$ cat config.mk
export PLATFORM = ihp-sg13g2
export DESIGN_NAME = uart_tx_arbiter_flat
export DESIGN_NICKNAME = d
export VERILOG_FILES = /design/src/rtl/uart_arb_pkg.sv /design/src/rtl/uart_tx_arbiter_if.sv /design/src/rtl/rr_arbiter.sv /design/src/rtl/uart_tx_arbiter.sv /design/src/flat_wrapper.sv
export SDC_FILE = /design/constraint.sdc
export NUM_CORES = 1
export LEC_CHECK = 0
export ABC_CLOCK_PERIOD_IN_PS = 1200
export CORE_MARGIN = 20
export CORE_UTILIZATION = 63
export DETAILED_ROUTE_END_ITERATION = 8
export DONT_BUFFER_PORTS = 1
export GPL_TIMING_DRIVEN = 0
export PLACE_DENSITY = 0.81
export SLEW_MARGIN = 20
export SYNTH_ARGS = -nofsm -noshare
export SYNTH_HDL_FRONTEND = slang
export SYNTH_SLANG_ARGS = --single-unit
$ cat constraint.sdc
create_clock -name PCLK -period 1.2 [get_ports PCLK]
set_input_delay 0.18 -clock PCLK [delete_from_list [all_inputs] [get_ports PCLK]]
set_output_delay 0.18 -clock PCLK [all_outputs]
set_load 0.02 [all_outputs]
$ cat src/rtl/uart_arb_pkg.sv
// Shared types and default register map for the UART TX arbiter.
package uart_arb_pkg;

  typedef enum logic [2:0] {
    StIdle,
    StPollSetup,
    StPollAccess,
    StWrSetup,
    StWrAccess
  } state_e;

  localparam logic [31:0] TxdataAddrDefault = 32'h0000_0000;
  localparam logic [31:0] StatusAddrDefault = 32'h0000_0008;
  localparam int unsigned TxFifoFullBit     = 0;

endpackage

$ cat src/rtl/uart_tx_arbiter_if.sv
// APB bus bundle between the TX arbiter (master) and the UART register block (slave).
interface uart_tx_arbiter_if #(
  parameter int unsigned ADDR_WIDTH = 32,
  parameter int unsigned apb_dataW  = 32
);
  logic                  PSEL;
  logic                  PENABLE;
  logic                  PWRITE;
  logic [ADDR_WIDTH-1:0] PADDR;
  logic [apb_dataW-1:0]  PWDATA;
  logic [apb_dataW-1:0]  PRDATA;
  logic                  PREADY;
  logic                  PSLVERR;

  modport master (
    output PSEL, PENABLE, PWRITE, PADDR, PWDATA,
    input  PRDATA, PREADY, PSLVERR
  );

  modport slave (
    input  PSEL, PENABLE, PWRITE, PADDR, PWDATA,
    output PRDATA, PREADY, PSLVERR
  );
endinterface

$ cat src/rtl/rr_arbiter.sv
// Combinational round-robin picker: first set request after the last granted index.
module rr_arbiter #(
  parameter int unsigned N_REQ = 4,
  parameter int unsigned IdxW  = $clog2(N_REQ)
) (
  input  logic [N_REQ-1:0] req_i,
  input  logic [IdxW-1:0]  last_i,
  output logic [N_REQ-1:0] gnt_o
);

  always_comb begin
    logic found;
    gnt_o = '0;
    found = 1'b0;
    for (int unsigned k = 1; k <= N_REQ; k++) begin
      int unsigned idx;
      idx = (32'(last_i) + k) % N_REQ;
      if (!found && req_i[idx]) begin
        gnt_o[idx] = 1'b1;
        found      = 1'b1;
      end
    end
  end

endmodule

$ cat src/rtl/uart_tx_arbiter.sv
// Arbitrates N byte requesters onto a UART TX register over APB.
// Define UART_TXARB_POLL_EN to poll the status register (tx_fifo_full) before each write.
module uart_tx_arbiter
  import uart_arb_pkg::*;
#(
  parameter int unsigned          N_REQ       = 4,
  parameter int unsigned          DATA_WIDTH  = 8,
  parameter int unsigned          ADDR_WIDTH  = 32,
  parameter int unsigned          apb_dataW   = 32,
  parameter logic [ADDR_WIDTH-1:0] TXDATA_ADDR = ADDR_WIDTH'(TxdataAddrDefault),
  parameter logic [ADDR_WIDTH-1:0] STATUS_ADDR = ADDR_WIDTH'(StatusAddrDefault)
) (
  input  logic                        PCLK,
  input  logic                        PRSTn,
  input  logic [N_REQ-1:0]            req,
  input  logic [N_REQ*DATA_WIDTH-1:0] req_data,
  output logic [N_REQ-1:0]            gnt,
  output logic                        err,
  output logic                        busy,
  uart_tx_arbiter_if.master           apb
);

  localparam int unsigned IdxW = $clog2(N_REQ);

  state_e                state_q, state_d;
  logic [IdxW-1:0]       win_q, win_d;
  logic [IdxW-1:0]       last_q, last_d;
  logic [DATA_WIDTH-1:0] byte_q, byte_d;
  logic [N_REQ-1:0]      gnt_q, gnt_d;
  logic                  err_q, err_d;

  logic [N_REQ-1:0]      rr_gnt;
  logic [IdxW-1:0]       rr_idx;
  logic                  unused_prdata;

  assign unused_prdata = ^apb.PRDATA;

  rr_arbiter #(
    .N_REQ (N_REQ),
    .IdxW  (IdxW)
  ) u_rr_arbiter (
    .req_i  (req),
    .last_i (last_q),
    .gnt_o  (rr_gnt)
  );

  always_comb begin
    rr_idx = '0;
    for (int unsigned i = 0; i < N_REQ; i++) begin
      if (rr_gnt[i]) rr_idx = IdxW'(i);
    end
  end

  always_ff @(posedge PCLK or negedge PRSTn) begin
    if (!PRSTn) begin
      state_q <= StIdle;
      win_q   <= '0;
      last_q  <= IdxW'(N_REQ - 1);
      byte_q  <= '0;
      gnt_q   <= '0;
      err_q   <= 1'b0;
    end else begin
      state_q <= state_d;
      win_q   <= win_d;
      last_q  <= last_d;
      byte_q  <= byte_d;
      gnt_q   <= gnt_d;
      err_q   <= err_d;
    end
  end

  always_comb begin
    state_d = state_q;
    win_d   = win_q;
    last_d  = last_q;
    byte_d  = byte_q;
    gnt_d   = '0;
    err_d   = 1'b0;
    unique case (state_q)
      StIdle: begin
        if (|req) begin
          win_d  = rr_idx;
          byte_d = req_data[32'(rr_idx)*DATA_WIDTH +: DATA_WIDTH];
`ifdef UART_TXARB_POLL_EN
          state_d = StPollSetup;
`else
          state_d = StWrSetup;
`endif
        end
      end
      StPollSetup: state_d = StPollAccess;
      StPollAccess: begin
        if (apb.PREADY) state_d = apb.PRDATA[TxFifoFullBit] ? StPollSetup : StWrSetup;
      end
      StWrSetup: state_d = StWrAccess;
      StWrAccess: begin
        if (apb.PREADY) begin
`ifdef UART_TXARB_POLL_EN
          gnt_d[win_q] = 1'b1;
          err_d        = apb.PSLVERR;
          last_d       = win_q;
          state_d      = StIdle;
`else
          // Without polling, PSLVERR means the FIFO was full: rewrite the same byte.
          if (apb.PSLVERR) begin
            state_d = StWrSetup;
          end else begin
            gnt_d[win_q] = 1'b1;
            last_d       = win_q;
            state_d      = StIdle;
          end
`endif
        end
      end
      default: state_d = StIdle;
    endcase
  end

  always_comb begin
    apb.PSEL    = 1'b0;
    apb.PENABLE = 1'b0;
    apb.PWRITE  = 1'b0;
    apb.PADDR   = '0;
    apb.PWDATA  = '0;
    unique case (state_q)
      StPollSetup, StPollAccess: begin
        apb.PSEL    = 1'b1;
        apb.PENABLE = (state_q == StPollAccess);
        apb.PADDR   = STATUS_ADDR;
      end
      StWrSetup, StWrAccess: begin
        apb.PSEL    = 1'b1;
        apb.PENABLE = (state_q == StWrAccess);
        apb.PWRITE  = 1'b1;
        apb.PADDR   = TXDATA_ADDR;
        apb.PWDATA  = apb_dataW'(byte_q);
      end
      default: ;
    endcase
  end

  assign busy = (state_q != StIdle);
  assign gnt  = gnt_q;
  assign err  = err_q;

endmodule

$ cat src/flat_wrapper.sv
// flat-port wrapper written by rule: the top's interface ports become plain ports
module uart_tx_arbiter_flat import uart_arb_pkg::*;
#(
  parameter int unsigned          N_REQ       = 4,
  parameter int unsigned          DATA_WIDTH  = 8,
  parameter int unsigned          ADDR_WIDTH  = 32,
  parameter int unsigned          apb_dataW   = 32,
  parameter logic [ADDR_WIDTH-1:0] TXDATA_ADDR = ADDR_WIDTH'(TxdataAddrDefault),
  parameter logic [ADDR_WIDTH-1:0] STATUS_ADDR = ADDR_WIDTH'(StatusAddrDefault)
)
  (PCLK, PRSTn, req, req_data, gnt, err, busy, apb_PSEL, apb_PENABLE, apb_PWRITE, apb_PADDR, apb_PWDATA, apb_PRDATA, apb_PREADY, apb_PSLVERR);
  uart_tx_arbiter_if #(.ADDR_WIDTH(ADDR_WIDTH), .apb_dataW(apb_dataW)) apb_i ();
  input  logic PCLK;
  input  logic PRSTn;
  input  logic [N_REQ-1:0] req;
  input  logic [N_REQ*DATA_WIDTH-1:0] req_data;
  output logic [N_REQ-1:0] gnt;
  output logic err;
  output logic busy;
  output wire logic [$bits(apb_i.PSEL)-1:0] apb_PSEL;
  output wire logic [$bits(apb_i.PENABLE)-1:0] apb_PENABLE;
  output wire logic [$bits(apb_i.PWRITE)-1:0] apb_PWRITE;
  output wire logic [$bits(apb_i.PADDR)-1:0] apb_PADDR;
  output wire logic [$bits(apb_i.PWDATA)-1:0] apb_PWDATA;
  input wire logic [$bits(apb_i.PRDATA)-1:0] apb_PRDATA;
  input wire logic [$bits(apb_i.PREADY)-1:0] apb_PREADY;
  input wire logic [$bits(apb_i.PSLVERR)-1:0] apb_PSLVERR;
  assign apb_PSEL = apb_i.PSEL;
  assign apb_PENABLE = apb_i.PENABLE;
  assign apb_PWRITE = apb_i.PWRITE;
  assign apb_PADDR = apb_i.PADDR;
  assign apb_PWDATA = apb_i.PWDATA;
  assign apb_i.PRDATA = apb_PRDATA;
  assign apb_i.PREADY = apb_PREADY;
  assign apb_i.PSLVERR = apb_PSLVERR;
  uart_tx_arbiter #(.N_REQ(N_REQ), .DATA_WIDTH(DATA_WIDTH), .ADDR_WIDTH(ADDR_WIDTH), .apb_dataW(apb_dataW), .TXDATA_ADDR(TXDATA_ADDR), .STATUS_ADDR(STATUS_ADDR)) u_core (.PCLK(PCLK), .PRSTn(PRSTn), .req(req), .req_data(req_data), .gnt(gnt), .err(err), .busy(busy), .apb(apb_i));
endmodule
==> results.yml <==
worst_setup_path:
  arrival_ps: 1320
  worstSetupStartpointType: "register"
  criticalPathCategory: "register to register"
  critPathMaxFanout: 8
  path_buf_inv: 4
  cpLargestDelayFamily: "buffers and inverters"
  cpMaxStageDelayCell: "dfrbpq_2"
  crit_path_end_kind: "register"
  r2r_slack_ps: -50
  required_ps: 1280
  max_stage_delay_ps: 190
  worstReg2RegStart: "u_core.last_q[0]"
  reg2reg_to: "u_core.byte_q[2]"
  cp_cell_sequence: "buf_1, nand2_1, a21oi_1, a221oi_1, buf_4, buf_16, buf_16, mux2_1, a22oi_1, nand2_1"
  reg2reg_depth: 10
sta:
  fin_crit_sh: 1.039
  setup_viol: 8
  finalCriticalPeriod_ps: 1247
  drv_fanout: 0
  skew_ps: 6.645
  grt_setup_unrepaired: "yes"
  tightest_slew_ps: 231.9
  max_freq_mhz: 801.7
  final.setup.tns_ps: -183.9
  hold_viol: 0
  slew_violations: 0
  setup_ws_ps: -47.31
  slew_headroom: 0.9075
power_and_ir_drop:
  p_int_uw: 2156
  p_leak_uw: 0.05745
  switchingPower_uw: 1081
  seqPwrFrac: 0.400
  pwr-share-clk: 0.068
  power_density_nw_per_um2: 977.6
  irDropWorstVdd_mv: 8.192
  swShare: 0.3339
  combPwrFrac: 0.532
layout:
  final_cell_count_no_fill: 268
  drive_gt1_frac: 0.1604
  most-common-layout-cells: "buf_1 (70), tielo (56), nand2_1 (19)"
  layout_commonest_cell: "buf_1"
  num_antenna_cells: 0
  n_fill_cell: 139
  fin_nets: 341
  area_growth_pct: 29.07
floorplanning:
  die-area_um2: 10780
  fp.coreArea_um2: 3832
  die_w_um: 103.8
  n_tap_cell: 0
  initial_utilization: 0.6695
  dieHeight_um: 103.8
  rows: 16
  ios: 145
route:
  drt-wirelength-per-cell_um: 25.78
  wl_metal3_um: 2484
  drtIter0Drc: 76
  drc: 0
  ant_nets: 0
  via_per_inst: 4.799
  wl_um: 6908
  wl_metal2_um: 4089
  vias: 1286
  wl_metal4_um: 333
  drt_first_pass_iters: 4
yosys:
  synth_compound_area_frac: 0.08542
  netlist_area_um2: 2566
  synth_ff_type: "dfrbpq_1"
  synth_cells: 189
  yosys.cell_types.count: 27
  synthXorXnorAreaFrac: 0.01132
  ys_seq_area_frac: 0.3629
  ys.warnings.count: 1
  synth_comb_area_leader: "buffers and inverters"
  avgSynthCellArea_um2: 13.57
  synth-seq-cells: 19
  synth-simple-area-share: 0.1839
  synthMuxAreaShare: 0.1330
placed_design:
  place_congestion: 0.5940
  dpl.hpwl_um: 5806
  numPortBuffers: 0
  dp.cells: 250
global_routing:
  grtUsagemetal3: 0.1095
  grtUsagemetal2: 0.2605
  grt_antenna_before_repair: 0
  metal4_usage: 0
  grt_pass1_vias: 1227
  grt_max_degree: 20
  grt_overflow_total: 0
  grt_pass1_wl_um: 9892
  busiest_layer: "Metal2"
  grtUsageTotal: 0.08727
clock_tree:
  clock-root-buffer: "buf_2"
  path_clk_slew_ps: 60
  cts_tree: "built"
  cts_hold_buffers: 0
  cts_buffers: 5
  htree_levels: 2
  cts_buffer_depth: 2
  clk_latency_ps: 190
  clock-sinks: 19
status:
  status: "finished, violations left"
  failed_checks: "setup timing"
hold_path:
  hold_path_class: "primary input to asynchronous set/reset pin"
job:
  maxCapViolations: 0
==> worst max path at each step <==
stage / from / to / slack [ps] / cells after the start
finish: u_core.last_q[0] / u_core.byte_q[2] / -50 / 10
global placement: u_core.last_q[0] / u_core.byte_q[2] / 20 / 8
CTS: u_core.last_q[0] / u_core.byte_q[2] / -50 / 9
global route: u_core.last_q[0] / u_core.byte_q[6] / -120 / 10
detailed placement: u_core.last_q[0] / u_core.byte_q[2] / -320 / 9
floorplan: req[1] / u_core.byte_q[2] / 110 / 8
==> kinds of logic after synthesis <==
kind of cell           Yosys count
AO/OA/AOI/OAI                   21
XOR/XNOR                         2
buffers and inverters           72
flip-flops                      19
multiplexers                    18
other                            1
AND/OR/NAND/NOR                 56
==> power groups by stage <==
stage	Clock [uW]	Sequential, uW	Combinational [uW]
6_report	220	1300	1720
3_5_place_dp	0	1290	1350
3_3_place_gp	0	1280	1250
4_1_cts	225	1280	1670
5_1_grt	240	1310	1850
2_1_floorplan	0	1260	1120
==> synthesized netlist by cell type, drive strengths merged, types with 2 or more instances <==
cell | instances | area (um^2)
buf | 64 | 522.5
xnor2 | 2 | 29.03
nor2b | 10 | 94.35
inv | 8 | 43.55
a21oi | 3 | 27.22
dfrbpq | 19 | 930.8
o21ai | 5 | 45.36
mux2 | 18 | 341.1
nor2 | 8 | 61.69
nor3 | 6 | 61.69
nand2b | 6 | 54.43
a22oi | 11 | 119.3
and2 | 2 | 18.14
nand2 | 21 | 152.4
==> metal layers <==
layer / up-vias / part of all wire
Metal5: - / 0
Metal4: 0 / 0.048
Metal3: 57 / 0.36
Metal2: 552 / 0.59
Metal1: 677 / -
==> per-stage QoR <==
step	hold slack (ps)	instance area, um^2	util	power (uW)	setup WS, ps
global route	75.60	3311	0.8641	3400	-122.3
global placement	276.4	2965	0.7737	2530	21.24
CTS	93.07	3282	0.8565	3177	-47.62
finish	88.26	3311	0.8641	3237	-47.31
floorplan	262.0	2965	-	2387	109.9
detailed placement	287.2	3008	0.7850	2643	-316.1
==> registers in the layout, indices dropped and copies added (netlist names) <==
signal and count:
u_core.byte_q 8, u_core.gnt 4, u_core.last_q 2, u_core.state_q 3, u_core.win_q 2
==> repair_timing <==
| action | CTS | global route |
|---|---|---|
| gates resized for setup | 27 | 7 |
| setup buffers | 12 | 5 |
| pin swaps | 4 | 6 |
| endpoints found under the setup margin | 20 | 22 |
==> final cells by class <==
cell class,instances,area [um^2],area share
Timing Repair Buffer,20,252.2,0.07616
Multi-Input combinational cell,97,1112,0.3359
Tie cell,56,406.4,0.1227
Buffer,62,511.7,0.1545
Inverter,8,43.55,0.01315
Sequential cell,19,934.4,0.2822
Clock inverter,1,5.443,0.001644
Clock buffer,5,45.36,0.01370
Note: power is estimated with default switching activity, not from simulation.
